## src/rtl/rdma_tx_pkt_rx_if.sv

```systemverilog
// Beat stream from the RDMA engine TX port plus the descriptor read port.
// The slave side is the receiver; the master side drives beats and consumes descriptors.
interface rdma_tx_pkt_rx_if #(
  parameter int LEN_W = 6
);
  logic             tx_valid;
  logic [63:0]      tx_data;
  logic             tx_last;
  logic             pkt_valid;
  logic             pkt_ready;
  logic [7:0]       pkt_opcode;
  logic [23:0]      pkt_qpn;
  logic [23:0]      pkt_psn;
  logic [LEN_W-1:0] pkt_beats;
  logic             pkt_err;

  modport master (
    output tx_valid, tx_data, tx_last, pkt_ready,
    input  pkt_valid, pkt_opcode, pkt_qpn, pkt_psn, pkt_beats, pkt_err
  );

  modport slave (
    input  tx_valid, tx_data, tx_last, pkt_ready,
    output pkt_valid, pkt_opcode, pkt_qpn, pkt_psn, pkt_beats, pkt_err
  );
endinterface

```

## src/rtl/rdma_tx_pkt_rx.sv

```systemverilog
// Terminates the engine's outbound beat stream: delineates packets, decodes the
// header beat, checks length and queues one descriptor per packet.
module rdma_tx_pkt_rx #(
  parameter int DESC_DEPTH = 4,
  parameter int MAX_BEATS  = 32,
  parameter int LEN_W      = 6
) (
  input  logic                 clk,
  input  logic                 rst_n,
  rdma_tx_pkt_rx_if.slave      bus,
  output logic [31:0]          pkt_cnt,
  output logic [15:0]          drop_cnt
);
  localparam int PTR_W = (DESC_DEPTH > 1) ? $clog2(DESC_DEPTH) : 1;
  localparam int CNT_W = PTR_W + 1;

  typedef enum logic [1:0] {IDLE, BODY, DROP} state_t;

  typedef struct packed {
    logic [7:0]       opcode;
    logic [23:0]      qpn;
    logic [23:0]      psn;
    logic [LEN_W-1:0] beats;
    logic             err;
  } desc_t;

  state_t           state, state_next;
  desc_t            mem [DESC_DEPTH];
  logic [PTR_W-1:0] wr_ptr, rd_ptr;
  logic [CNT_W-1:0] count;
  logic             reserved;

  logic [7:0]       cur_opcode;
  logic [23:0]      cur_qpn, cur_psn;
  logic [LEN_W-1:0] cur_beats, beats_inc;
  logic             cur_err, err_next;

  logic             slot_free, hdr_accept, hdr_drop, body_beat, push, pop;
  desc_t            push_desc;
  logic             unused_rsvd;

  assign unused_rsvd = ^bus.tx_data[7:0];

  // Full check looks at occupancy before any same-cycle pop, so a header racing a pop is dropped.
  assign slot_free = (32'(count) + 32'(reserved)) < DESC_DEPTH;
  assign beats_inc = (cur_beats == LEN_W'(MAX_BEATS)) ? cur_beats : cur_beats + 1'b1;
  assign err_next  = cur_err | (cur_beats == LEN_W'(MAX_BEATS));
  assign pop       = (count != '0) && bus.pkt_ready;

  always_comb begin
    state_next = state;
    hdr_accept = 1'b0;
    hdr_drop   = 1'b0;
    body_beat  = 1'b0;
    push       = 1'b0;
    push_desc  = '0;
    case (state)
      IDLE: begin
        if (bus.tx_valid) begin
          if (slot_free) begin
            hdr_accept = 1'b1;
            if (bus.tx_last) begin
              push      = 1'b1;
              push_desc = '{opcode: bus.tx_data[63:56], qpn: bus.tx_data[55:32],
                            psn: bus.tx_data[31:8], beats: LEN_W'(1), err: 1'b0};
            end else begin
              state_next = BODY;
            end
          end else begin
            hdr_drop = 1'b1;
            if (!bus.tx_last) state_next = DROP;
          end
        end
      end
      BODY: begin
        if (bus.tx_valid) begin
          body_beat = 1'b1;
          if (bus.tx_last) begin
            push       = 1'b1;
            push_desc  = '{opcode: cur_opcode, qpn: cur_qpn, psn: cur_psn,
                           beats: beats_inc, err: err_next};
            state_next = IDLE;
          end
        end
      end
      DROP: begin
        if (bus.tx_valid && bus.tx_last) state_next = IDLE;
      end
      default: state_next = IDLE;
    endcase
  end

  always_ff @(posedge clk) begin
    if (!rst_n) begin
      state      <= IDLE;
      reserved   <= 1'b0;
      cur_opcode <= '0;
      cur_qpn    <= '0;
      cur_psn    <= '0;
      cur_beats  <= '0;
      cur_err    <= 1'b0;
      wr_ptr     <= '0;
      rd_ptr     <= '0;
      count      <= '0;
      pkt_cnt    <= '0;
      drop_cnt   <= '0;
      for (int i = 0; i < DESC_DEPTH; i++) mem[i] <= '0;
    end else begin
      state <= state_next;
      if (hdr_accept) begin
        cur_opcode <= bus.tx_data[63:56];
        cur_qpn    <= bus.tx_data[55:32];
        cur_psn    <= bus.tx_data[31:8];
        cur_beats  <= LEN_W'(1);
        cur_err    <= 1'b0;
        reserved   <= !bus.tx_last;
      end
      if (body_beat) begin
        cur_beats <= beats_inc;
        cur_err   <= err_next;
        if (bus.tx_last) reserved <= 1'b0;
      end
      if (hdr_drop && drop_cnt != 16'hFFFF) drop_cnt <= drop_cnt + 1'b1;
      if (push) begin
        mem[wr_ptr] <= push_desc;
        wr_ptr      <= wr_ptr + 1'b1;
        pkt_cnt     <= pkt_cnt + 1'b1;
      end
      if (pop) rd_ptr <= rd_ptr + 1'b1;
      count <= count + CNT_W'(push) - CNT_W'(pop);
    end
  end

  // Head entry comes straight from the storage registers, so it is stable while stalled.
  assign bus.pkt_valid  = (count != '0);
  assign bus.pkt_opcode = mem[rd_ptr].opcode;
  assign bus.pkt_qpn    = mem[rd_ptr].qpn;
  assign bus.pkt_psn    = mem[rd_ptr].psn;
  assign bus.pkt_beats  = mem[rd_ptr].beats;
  assign bus.pkt_err    = mem[rd_ptr].err;
endmodule

```

## src/flat_wrapper.sv

```systemverilog
// flat-port wrapper written by rule: the top's interface ports become plain ports
module rdma_tx_pkt_rx_flat 
#(
  parameter int DESC_DEPTH = 4,
  parameter int MAX_BEATS  = 32,
  parameter int LEN_W      = 6
)
  (clk, rst_n, pkt_cnt, drop_cnt, bus_tx_valid, bus_tx_data, bus_tx_last, bus_pkt_ready, bus_pkt_valid, bus_pkt_opcode, bus_pkt_qpn, bus_pkt_psn, bus_pkt_beats, bus_pkt_err);
  rdma_tx_pkt_rx_if #(.LEN_W(LEN_W)) bus_i ();
  input  logic clk;
  input  logic rst_n;
  output logic [31:0] pkt_cnt;
  output logic [15:0] drop_cnt;
  input wire logic [$bits(bus_i.tx_valid)-1:0] bus_tx_valid;
  input wire logic [$bits(bus_i.tx_data)-1:0] bus_tx_data;
  input wire logic [$bits(bus_i.tx_last)-1:0] bus_tx_last;
  input wire logic [$bits(bus_i.pkt_ready)-1:0] bus_pkt_ready;
  output wire logic [$bits(bus_i.pkt_valid)-1:0] bus_pkt_valid;
  output wire logic [$bits(bus_i.pkt_opcode)-1:0] bus_pkt_opcode;
  output wire logic [$bits(bus_i.pkt_qpn)-1:0] bus_pkt_qpn;
  output wire logic [$bits(bus_i.pkt_psn)-1:0] bus_pkt_psn;
  output wire logic [$bits(bus_i.pkt_beats)-1:0] bus_pkt_beats;
  output wire logic [$bits(bus_i.pkt_err)-1:0] bus_pkt_err;
  assign bus_i.tx_valid = bus_tx_valid;
  assign bus_i.tx_data = bus_tx_data;
  assign bus_i.tx_last = bus_tx_last;
  assign bus_i.pkt_ready = bus_pkt_ready;
  assign bus_pkt_valid = bus_i.pkt_valid;
  assign bus_pkt_opcode = bus_i.pkt_opcode;
  assign bus_pkt_qpn = bus_i.pkt_qpn;
  assign bus_pkt_psn = bus_i.pkt_psn;
  assign bus_pkt_beats = bus_i.pkt_beats;
  assign bus_pkt_err = bus_i.pkt_err;
  rdma_tx_pkt_rx #(.DESC_DEPTH(DESC_DEPTH), .MAX_BEATS(MAX_BEATS), .LEN_W(LEN_W)) u_core (.clk(clk), .rst_n(rst_n), .bus(bus_i), .pkt_cnt(pkt_cnt), .drop_cnt(drop_cnt));
endmodule
```

## config.mk

```make
export PLATFORM = ihp-sg13g2
export DESIGN_NAME = rdma_tx_pkt_rx_flat
export DESIGN_NICKNAME = d
export VERILOG_FILES = /design/src/rtl/rdma_tx_pkt_rx_if.sv /design/src/rtl/rdma_tx_pkt_rx.sv /design/src/flat_wrapper.sv
export SDC_FILE = /design/constraint.sdc
export NUM_CORES = 1
export LEC_CHECK = 0
export ABC_CLOCK_PERIOD_IN_PS = 2000
export BUFFER_PORTS_ARGS = -buffer_cell sg13g2_buf_2
export CORE_MARGIN = 20
export CORE_UTILIZATION = 59
export DETAILED_ROUTE_END_ITERATION = 7
export PLACE_DENSITY = 0.83
export SLEW_MARGIN = 0
export SYNTH_ARGS = -nofsm -noshare
export SYNTH_HDL_FRONTEND = slang
export SYNTH_SLANG_ARGS = --single-unit
```

## constraint.sdc

```tcl
create_clock -name clk -period 2 [get_ports clk]
set_clock_uncertainty 0.15 [all_clocks]
set_input_delay 0.1 -clock clk [delete_from_list [all_inputs] [get_ports clk]]
set_output_delay 0.1 -clock clk [all_outputs]
set_load 0.1 [all_outputs]
```

==> results of run 1 <==
[Yosys cell counts, types with 14 or more instances]
cell type    n  share of area [%]
buf_4       43                2.0
nand3_1     46                1.3
nand4_1     18               0.62
nor2_1      57                1.3
nand2_1    381                8.8
a21oi_1     90                2.6
mux4_1      63                7.6
buf_2       29               0.83
xor2_1      27                1.2
buf_1       60                1.4
inv_1       23               0.40
a22oi_1     56                1.9
and2_1      14               0.40
o21ai_1    262                7.5
dfrbpq_1   375                 58
[worst min-delay path: stages (launching register included)]
cell and delay (ns):
dfrbpq_1 0.17, nand2_1 0.04, o21ai_1 0.04
[power groups by stage]
stage	Sequential [mW]	Combinational, mW	Clock (mW)
2_1_floorplan	10.5	0.912	0
3_3_place_gp	10.5	1.33	0
3_5_place_dp	10.5	1.35	0
4_1_cts	10.4	1.44	5.91
5_1_grt	10.4	1.57	6.18
6_report	10.4	1.48	5.94
[area by class of cell]
cell class              instances  area share (%)
flip-flops and latches        375            45.1
multi-input cells            1097            28.4
tie cells                     375            6.68
repair buffers                430            13.6
clock inverters                 1          0.0134
clock buffers                  57            5.87
inverters                      23           0.307
[state kept, by name, indices dropped and copies added (netlist names), named ones only]
signal and cells:
u_core.mem 252, u_core.count 3, u_core.cur_beats 6, u_core.pkt_cnt 32, u_core.rd_ptr 2, u_core.state 2
u_core.wr_ptr 2, u_core.cur_psn 24, u_core.cur_opcode 8, u_core.drop_cnt 16, u_core.cur_qpn 24, u_core.reserved 1
u_core.cur_err 1
[per-layer routing]
metal / GRT usage, % / vias to the layer above / part of all wire [%]
Metal1: - / 7128 / -
Metal2: 33.7 / 6871 / 55
Metal3: 16.9 / 651 / 39
Metal4: 0.936 / 2 / 6.5
Metal5: 0 / - / 0.024
[worst paths after layout]
| check | endpoint | from | slack (ns) | depth (start not counted) |
|---|---|---|---|---|
| worst max register to register | u_core.mem[3][52]$_DFFE_PP_ | u_core.state[1]$_SDFFE_PN0P_ | 0.10 | 7 |
| worst min-delay path | u_core.mem[1][9]$_SDFFCE_PN0P_ | u_core.mem[1][9]$_SDFFCE_PN0P_ | 0.13 | 2 |
| worst min register to register | u_core.mem[1][9]$_SDFFCE_PN0P_ | u_core.mem[1][9]$_SDFFCE_PN0P_ | 0.13 | 2 |
| worst max-delay path | u_core.mem[3][52]$_DFFE_PP_ | bus_tx_valid | 0.07 | 9 |
[metrics by stage]
stage | power (mW) | std cells
6_report | 17.9 | 2358
5_1_grt | 18.2 | 2358
4_1_cts | 17.8 | 2354
3_5_place_dp | 11.9 | 2235
3_3_place_gp | 11.8 | 2234
2_1_floorplan | 11.4 | 2007
[logic make-up (layout without fill, tap and decap cells)]
logic type	Yosys count	count (layout)	synth area share [%]
buf+inv	160	511	5.04
xor+xnor	38	38	1.75
flops	375	375	58.3
mux	66	66	7.79
other cells	1	375	0.0230
compound gates	424	424	12.8
simple gates	569	569	14.3
[layout by cell type (no fill, tap or decap), drive strengths merged]
cell	n
dfrbpq	375
nand3	46
or4	1
buf	426
inv	24
and2	14
nand4	18
nand2b	3
nor4	7
tiehi	375
a21o	6
or3	10
a22oi	56
o21ai	262
nor2b	9
dlygate4sd3	61
and3	2
nand2	383
mux2	3
or2	1
mux4	63
nor2	57
xnor2	11
a21oi	96
nor3	11
nand3b	2
a221oi	4
xor2	27
and4	5
[timing repair]
item	CTS	global route
hold buffers	61	0
setup buffers	0	4
hold endpoints to repair	202	0
setup endpoints to repair	0	11
gates resized for setup	0	4
==> impl_metrics.csv, run 1 <==
group,metric,value,unit
placed_design,placed_area,0.0373,mm2
critical_path,cp_max_fo,7,
clock_tree,clock-sinks,375,
critical_path,cpMaxStageDelayCell,"nand3_1",
detailed_routing,ant_nets,0,
detailed_routing,vias,14700,
timing,fmax,519,MHz
critical_path,crit_path_cell_trace,"dlygate4sd3_1 -> buf_2 -> nand3b_1 -> a221oi_1 -> buf_2 -> nand3_1 -> buf_4 -> buf_2 -> o21ai_1",
clock_tree,clk_latency,0.32,ns
detailed_routing,wl,70.7,mm
critical_path,cp.buffers_inverters,5,
critical_path,crit_path_frequent_cell,"buf_2",
die,fp.dieW,271,um
timing,maxSlewHeadroom,78.7,%
yosys,yosys_warnings,1,
placed_design,dp_hpwl,50.1,mm
die,taps,0,
yosys,synth-seq-area-share,58.3,%
power_and_ir_drop,ir_drop,12.3,mV
detailed_routing,drc,0,
finish,final_cell_area,0.0407,mm2
timing,maxSlewViolCount,0,
critical_path,cpLargestDelayFamily,"buffers and inverters",
placed_design,dp_slack,0.128,ns
yosys,syn_inst,1633,
clock_tree,cts_tree,"built",
power_and_ir_drop,seqPwrFrac,58.5,%
die,dieArea,0.0735,mm2
power_and_ir_drop,p_switching,3.07,mW
critical_path,required,1.99,ns
die,ios,181,
die,start_util,60.2,%
finish,finish.net_count,2427,
critical_path,crit_arrival,1.92,ns
power_and_ir_drop,leakage,1080,nW
critical_path,cp_slowest_stage_delay,0.41,ns
detailed_routing,wire_per_inst,30.0,um
yosys,ys_ff_latch,375,
detailed_routing,wl_metal4,4.60,mm
yosys,syn_area_per_cell,19.3,um2
timing,drv_fanout,0,
clock_tree,numCtsBuffers,56,
global_routing,grt_max_degree,9,
power_and_ir_drop,pwr-share-clk,33.2,%
power_and_ir_drop,p_sw_share,17.2,%
placed_design,io_buffer_count,172,
clock_tree,cts-root-buf,"buf_8",
power_and_ir_drop,power_density,439,mW/mm2
critical_path,start_kind,"input pin",
global_routing,antenna_found_initial,0,
status,status,"completed",
job,maxCapViolCount,0,
timing,setup_viol,0,
critical_path,crit_path_end_kind,"register",
timing,hold_slack,0.134,ns
finish,drive_gt1_share,12.7,%
die,chipHeight,271,um
timing,final_hold_viol_count,0,
yosys,ys.flop_type,"dfrbpq_1",
global_routing,grt_pass1_wl,108,mm
clock_tree,htreeDepth,3,
timing,worst_pin_slew,0.535,ns
timing,min_period_over_period,96.4,%
finish,antennaDiodeCount,0,
global_routing,grt_overflow,0,
die,row_count,60,
detailed_routing,wl_metal3,27.4,mm
die,coreArea,0.0524,mm2
detailed_routing,first_pass_iters,5,
power_and_ir_drop,intPower,14.8,mW
clock_tree,cts_max_path_buffers,3,
finish,multiInputGateArea,0.0116,mm2
yosys,yosysUniqueCellTypes,36,
finish,nFillCells,1889,
timing,min_period,1.93,ns
timing,setup_ws,0.0715,ns
timing,rsz0062_at_grt,"false",
finish,area_growth_syn_to_layout,29.2,%
detailed_routing,drt-initial-drc-count,1045,
power_and_ir_drop,p_comb_share,8.3,%
global_routing,grt_pass1_vias,14600,
min_path,hold_class,"register to register",
timing,finalSetupTns,0,ns
critical_path,criticalPathCategory,"input pin to register",
finish,final_util,77.8,%
clock_tree,clkTransAtPathRegs,0.03,ns
finish,seqCellArea,0.0184,mm2
yosys,netlist_area,0.0315,mm2
global_routing,track_usage,12.4,%
detailed_routing,drt-metal2-wl,38.7,mm
placed_design,gp_congestion,0.526,
detailed_routing,vias_per_cell,6.21,
(Power assumes the default switching activity.)
==> inputs of run 2 (changes only) <==
--- a/config.mk
+++ b/config.mk
@@ -5,12 +5,14 @@
 export SDC_FILE = /design/constraint.sdc
 export NUM_CORES = 1
 export LEC_CHECK = 0
+export ABC_AREA = 1
 export ABC_CLOCK_PERIOD_IN_PS = 2000
 export BUFFER_PORTS_ARGS = -buffer_cell sg13g2_buf_2
 export CORE_MARGIN = 20
 export CORE_UTILIZATION = 59
 export DETAILED_ROUTE_END_ITERATION = 7
-export PLACE_DENSITY = 0.83
+export MAX_ROUTING_LAYER = Metal4
+export PLACE_DENSITY = 0.82
 export SLEW_MARGIN = 0
 export SYNTH_ARGS = -nofsm -noshare
 export SYNTH_HDL_FRONTEND = slang
==> impl_metrics.csv, run 2 <==
group,metric,value,unit
status,status,"completed",
finish,top_regs,"u_core.mem: 252 flops, u_core.pkt_cnt: 32 flops",
detailed_routing,drt-initial-drc-count,1064,
power_and_ir_drop,power_density,469,mW/mm2
detailed_routing,wl,70.6,mm
critical_path,criticalPathCategory,"input pin to register",
detailed_routing,first_pass_iters,5,
finish,largest_register_ff_count,252,
timing,maxSlewHeadroom,87.3,%
die,dieArea,0.0745,mm2
critical_path,required,2.05,ns
timing,setup_viol,0,
placed_design,placed_cells,2625,
clock_tree,clkTransAtPathRegs,0.03,ns
global_routing,grt_max_degree,9,
yosys,synth.most_common_cell,"dfrbpq_1",
finish,final_util,80.7,%
yosys,synth_comb_area_leader,"compound AO/OA/AOI/OAI gates",
critical_path,timing.rr.start,"u_core.state[1]$_SDFFE_PN0P_",
detailed_routing,ant_nets,0,
yosys,synth_mux_area_share,2.89,%
die,ios,181,
critical_path,rrSetupSlack,0.12,ns
yosys,synth_top_area_share,57.4,%
yosys,synth-seq-area-share,57.4,%
critical_path,worst_r2r_path_depth,10,
critical_path,r2r_end,"u_core.mem[0][44]$_SDFFCE_PN0P_",
die,row_count,60,
yosys,synth_compound_gate_area_share,17.7,%
timing,final_hold_viol_count,0,
placed_design,dp_hpwl,52.7,mm
finish,finish.net_count,2815,
detailed_routing,vias,16200,
timing,min_period_over_period,94.8,%
finish,final_common_cell,"tiehi",
detailed_routing,drc,0,
clock_tree,clk_latency,0.32,ns
timing,fmax,528,MHz
detailed_routing,wire_per_inst,25.7,um
clock_tree,cts_tree,"built",
timing,maxSlewViolCount,0,
die,chipHeight,273,um
global_routing,grt_pass1_wl,110,mm
global_routing,track_usage,17.0,%
finish,antennaDiodeCount,0,
critical_path,critPathLaunch,"bus_tx_valid",
min_path,hold_class,"register to register",
yosys,ys_ff_latch,375,
finish,final_cells,2746,
clock_tree,numCtsBuffers,56,
finish,area_growth_syn_to_layout,32.9,%
die,taps,0,
clock_tree,cts-root-buf,"buf_8",
yosys,netlist_area,0.0320,mm2
yosys,yosysTopAreaCell,"dfrbpq_1",
yosys,yosysUniqueCellTypes,28,
critical_path,crit_end,"u_core.mem[3][9]$_DFFE_PP_",
global_routing,grt_overflow,0,
global_routing,grt_pass1_vias,16000,
timing,worst_pin_slew,0.319,ns
critical_path,crit_path_end_kind,"register",
yosys,synthTopCellsByCount,"375 x dfrbpq_1, 365 x nand2_1, 259 x o21ai_1",
critical_path,crit_arrival,1.95,ns
power_and_ir_drop,leakage,996,nW
clock_tree,htreeDepth,3,
global_routing,antenna_found_initial,0,
power_and_ir_drop,ir_drop,32.7,mV
power_and_ir_drop,p_total,19.9,mW
finish,final_cell_mix,"375 x tiehi, 373 x dfrbpq_1, 364 x nand2_1",
critical_path,start_kind,"input pin",
timing,drv_fanout,0,
timing,min_period,1.90,ns
die,fp.dieW,273,um
yosys,yosys_warnings,1,
placed_design,io_buffer_count,172,
clock_tree,cts_max_path_buffers,3,
critical_path,cp_max_fo,6,
yosys,synth-simple-area-share,14.7,%
yosys,syn_area_per_cell,16.0,um2
job,maxCapViolCount,0,
detailed_routing,vias_per_cell,5.90,
yosys,syn_inst,2005,
finish,drive_gt1_share,11.1,%
finish,final_cell_area,0.0425,mm2
yosys,ys.flop_type,"dfrbpq_1",
yosys,synth.top_cells.by_area,"dfrbpq_1 57%, nand2_1 8.3%, o21ai_1 7.3%, a21oi_1 6.1%, a22oi_1 4.1%",
die,coreArea,0.0527,mm2
placed_design,gp_congestion,0.652,
placed_design,placed_area,0.0390,mm2
die,start_util,60.7,%
finish,top_register,"u_core.mem",
timing,hold_slack,0.137,ns
clock_tree,clock-sinks,375,
yosys,synth-xor-area-share,0.181,%
[run 2: cell types whose count changed after synthesis, sizes merged, moves of 38 or more]
| cell | before | now |
|---|---|---|
| inv | 23 | 226 |
| nor2 | 57 | 145 |
| nor3 | 11 | 49 |
| mux2 | 3 | 51 |
| a21oi | 96 | 216 |
| a22oi | 56 | 121 |
| mux4 | 63 | 0 |
[run 2: kinds of logic after synthesis]
kind of cell | after synthesis
AOI/OAI and AO/OA | 598
xor gates and xnor gates | 4
buffers and inverters | 363
DFF | 375
muxes | 51
other | 1
and+or+nand+nor | 613
[run 2: worst min path at each step]
stage,start,to,slack [ns],cells after the start
detailed placement,u_core.cur_psn[1]$_SDFFE_PN0P_,u_core.cur_psn[1]$_SDFFE_PN0P_,0.13,2
finish,u_core.cur_psn[1]$_SDFFE_PN0P_,u_core.cur_psn[1]$_SDFFE_PN0P_,0.14,2
global route,u_core.cur_qpn[1]$_SDFFE_PN0P_,u_core.cur_qpn[1]$_SDFFE_PN0P_,0.15,2
CTS,u_core.cur_psn[1]$_SDFFE_PN0P_,u_core.cur_psn[1]$_SDFFE_PN0P_,0.14,2
floorplan,bus_tx_data[18],u_core.cur_psn[10]$_SDFFE_PN0P_,0.09,2
global placement,u_core.cur_qpn[14]$_SDFFE_PN0P_,u_core.cur_qpn[14]$_SDFFE_PN0P_,0.13,2
[run 2: metal layers]
| metal | GRT usage, % | routed length (um) |
|---|---|---|
| Metal5 | - | 0 |
| Metal4 | 0.581 | 4280 |
| Metal2 | 32.7 | 38200 |
| Metal3 | 17.5 | 28200 |
[run 2: metrics by stage]
step | setup TNS, ns | setup slack, ns
after floorplan | 0 | 0.0776
after global placement | -0.0492 | -0.0492
after detailed placement | -0.000837 | -0.000837
after CTS | -0.00603 | -0.00603
after global routing | -0.0111 | -0.00640
final | 0 | 0.104
[run 2: power breakdown]
group / switching [mW] / internal [mW]
clock: 2.11 / 3.80
combinational: 2.10 / 1.18
sequential: 0.142 / 10.6
total: 4.35 / 15.6
[run 2: final cells by class]
class / instances / area [um2]
clock buffers: 57 / 2390
clock inverters: 1 / 5.44
fillers: 1941 / 10200
inverters: 226 / 1240
multi-input cells: 1266 / 11400
flip-flops and latches: 375 / 18400
tie cells: 375 / 2720
repair buffers: 446 / 6380
[run 2: what timing repair did]
item                                    CTS  global route
endpoints found under the setup margin   11           239
setup buffers                             0             2
hold buffers                             61             0
gates resized for setup                   3            36
endpoints found under the hold margin   146             0
pin swaps                                 1             7
[run 2: critical path, cell delays in order]
cell           delay, ns
dlygate4sd3_1       0.36
buf_2               0.10
inv_1               0.04
nor3_2              0.08
nand3_1             0.12
nand2_2             0.07
nand2_2             0.13
inv_4               0.06
nand2_1             0.13
o21ai_1             0.14
buf_2               0.14
buf_2               0.17
buf_2               0.14
mux2_1              0.17
==> inputs of run 3 (changes only) <==
--- a/config.mk
+++ b/config.mk
@@ -6,13 +6,13 @@
 export NUM_CORES = 1
 export LEC_CHECK = 0
 export ABC_AREA = 1
-export ABC_CLOCK_PERIOD_IN_PS = 2000
+export ABC_CLOCK_PERIOD_IN_PS = 2200
 export BUFFER_PORTS_ARGS = -buffer_cell sg13g2_buf_2
 export CORE_MARGIN = 20
-export CORE_UTILIZATION = 59
+export CORE_UTILIZATION = 60
 export DETAILED_ROUTE_END_ITERATION = 7
 export MAX_ROUTING_LAYER = Metal4
-export PLACE_DENSITY = 0.82
+export PLACE_DENSITY = 0.84
 export SLEW_MARGIN = 0
 export SYNTH_ARGS = -nofsm -noshare
 export SYNTH_HDL_FRONTEND = slang
==> constraint.sdc (replaced) <==
create_clock -name clk -period 2.2 [get_ports clk]
set_clock_uncertainty 0.15 [all_clocks]
set_input_delay 0.11 -clock clk [delete_from_list [all_inputs] [get_ports clk]]
set_output_delay 0.11 -clock clk [all_outputs]
set_load 0.1 [all_outputs]
==> impl_metrics.csv, run 3 (synthesis results as in run 2) <==
group,metric,value,unit
finish,final_cell_mix,"375 x tiehi, 374 x dfrbpq_1, 364 x nand2_1",
critical_path,cp_max_fo,8,
detailed_routing,wl,70.3,mm
finish,top_regs,"u_core.mem: 252 flops, u_core.pkt_cnt: 32 flops",
die,row_count,60,
timing,final_hold_viol_count,0,
finish,finish.net_count,2815,
detailed_routing,wire_per_inst,25.6,um
detailed_routing,first_pass_iters,5,
detailed_routing,wl_metal3,28.8,mm
die,taps,0,
clock_tree,clkTransAtPathRegs,0.02,ns
die,start_util,61.2,%
timing,finalSetupTns,0,ns
job,maxCapViolCount,0,
min_path,hold_depth,4,
power_and_ir_drop,leakage,1000,nW
detailed_routing,drt-metal2-wl,37.4,mm
placed_design,io_buffer_count,172,
die,fp.dieW,271,um
detailed_routing,drc,0,
global_routing,antenna_found_initial,0,
global_routing,grt_overflow,0,
clock_tree,clock-sinks,375,
placed_design,dp_slack,0.0923,ns
global_routing,track_usage,17.0,%
timing,maxSlewHeadroom,88.1,%
critical_path,required,2.24,ns
finish,antennaDiodeCount,0,
detailed_routing,vias_per_cell,5.90,
die,ios,181,
detailed_routing,vias,16200,
clock_tree,clk_latency,0.33,ns
detailed_routing,ant_nets,0,
timing,setup_viol,0,
die,chipHeight,271,um
timing,setup_ws,0.106,ns
clock_tree,cts-root-buf,"buf_8",
critical_path,start_kind,"input pin",
critical_path,worst_r2r_path_depth,10,
clock_tree,cts_tree,"built",
clock_tree,numCtsBuffers,56,
finish,largest_register_ff_count,252,
finish,drive_gt1_share,9.69,%
timing,maxSlewViolCount,0,
finish,final_common_cell,"tiehi",
finish,top_register,"u_core.mem",
min_path,hold_class,"input pin to register",
detailed_routing,drt-initial-drc-count,1330,
global_routing,grt_max_degree,9,
power_and_ir_drop,power_density,433,mW/mm2
global_routing,grt_pass1_wl,109,mm
global_routing,grt_pass1_vias,16000,
critical_path,crit_path_end_kind,"register",
finish,area_growth_syn_to_layout,28.5,%
die,dieArea,0.0734,mm2
status,status,"completed",
placed_design,gp_congestion,0.653,
timing,fmax,478,MHz
power_and_ir_drop,ir_drop,13.3,mV
die,coreArea,0.0523,mm2
placed_design,dp_hpwl,51.8,mm
timing,drv_fanout,0,
critical_path,crit_arrival,2.14,ns
timing,min_period_over_period,95.2,%
timing,worst_pin_slew,0.298,ns
detailed_routing,wl_metal4,4.14,mm
clock_tree,cts_max_path_buffers,3,
critical_path,criticalPathCategory,"input pin to register",
clock_tree,htreeDepth,3,
timing,min_period,2.09,ns
run 3: stage by stage:
stage | hold WS, ns | cell area, um2 | cells | power (mW) | utilization [%]
6_report | 0.0404 | 41100 | 2746 | 17.8 | 78.7
5_1_grt | 0.0219 | 41100 | 2746 | 18.2 | 78.7
4_1_cts | 0.00173 | 41000 | 2740 | 17.7 | 78.5
3_5_place_dp | 0.131 | 37700 | 2623 | 12.3 | 72.1
3_3_place_gp | 0.125 | 37700 | 2623 | 12.3 | 72.1
2_1_floorplan | 0.101 | 34700 | 2379 | 11.4 | -
run 3: critical path, stage by stage:
cell           delay, ns
dlygate4sd3_1       0.37
buf_2               0.10
inv_1               0.04
nor3_2              0.09
nand3_1             0.13
nand2_2             0.08
nand2_2             0.14
inv_4               0.04
nand2_1             0.09
o21ai_1             0.18
buf_1               0.24
buf_1               0.29
mux2_1              0.23
run 3: where the power goes:
part,switching [mW],internal (mW)
clock,1.92,3.46
sequential,0.124,9.65
combinational,1.86,0.773
total,3.91,13.9
run 3: per-layer routing:
layer	track usage [%]	part of all wire [%]
Metal2	32.5	53
Metal3	17.7	41
Metal4	0.425	5.9
Metal5	-	0
run 3: layout make-up:
| class | instances | area (um2) |
|---|---|---|
| clock inverters | 1 | 5.44 |
| clock buffers | 57 | 2390 |
| flip-flops and latches | 375 | 18400 |
| tie cells | 375 | 2720 |
| fillers | 1993 | 11100 |
| repair buffers | 446 | 5010 |
| multi-input cells | 1266 | 11400 |
| inverters | 226 | 1240 |
run 3: path summary, 6_finish.rpt:
check                                 startpoint                              to  slack, ns
setup / recovery                    bus_tx_valid     u_core.mem[3][34]$_DFFE_PP_       0.11
hold / removal                             rst_n  u_core.pkt_cnt[6]$_SDFFE_PN0P_       0.04
setup reg to reg    u_core.state[0]$_SDFFE_PN0P_     u_core.mem[3][34]$_DFFE_PP_       0.16
hold reg to reg   u_core.cur_psn[3]$_SDFFE_PN0P_  u_core.cur_psn[3]$_SDFFE_PN0P_       0.14
run 3: repair_timing:
action                                 CTS  global route
endpoints found under the hold margin  136             0
hold buffers                            59             0
setup endpoints to repair                0           126
gates resized for setup                  0            17
setup buffers                            0             6
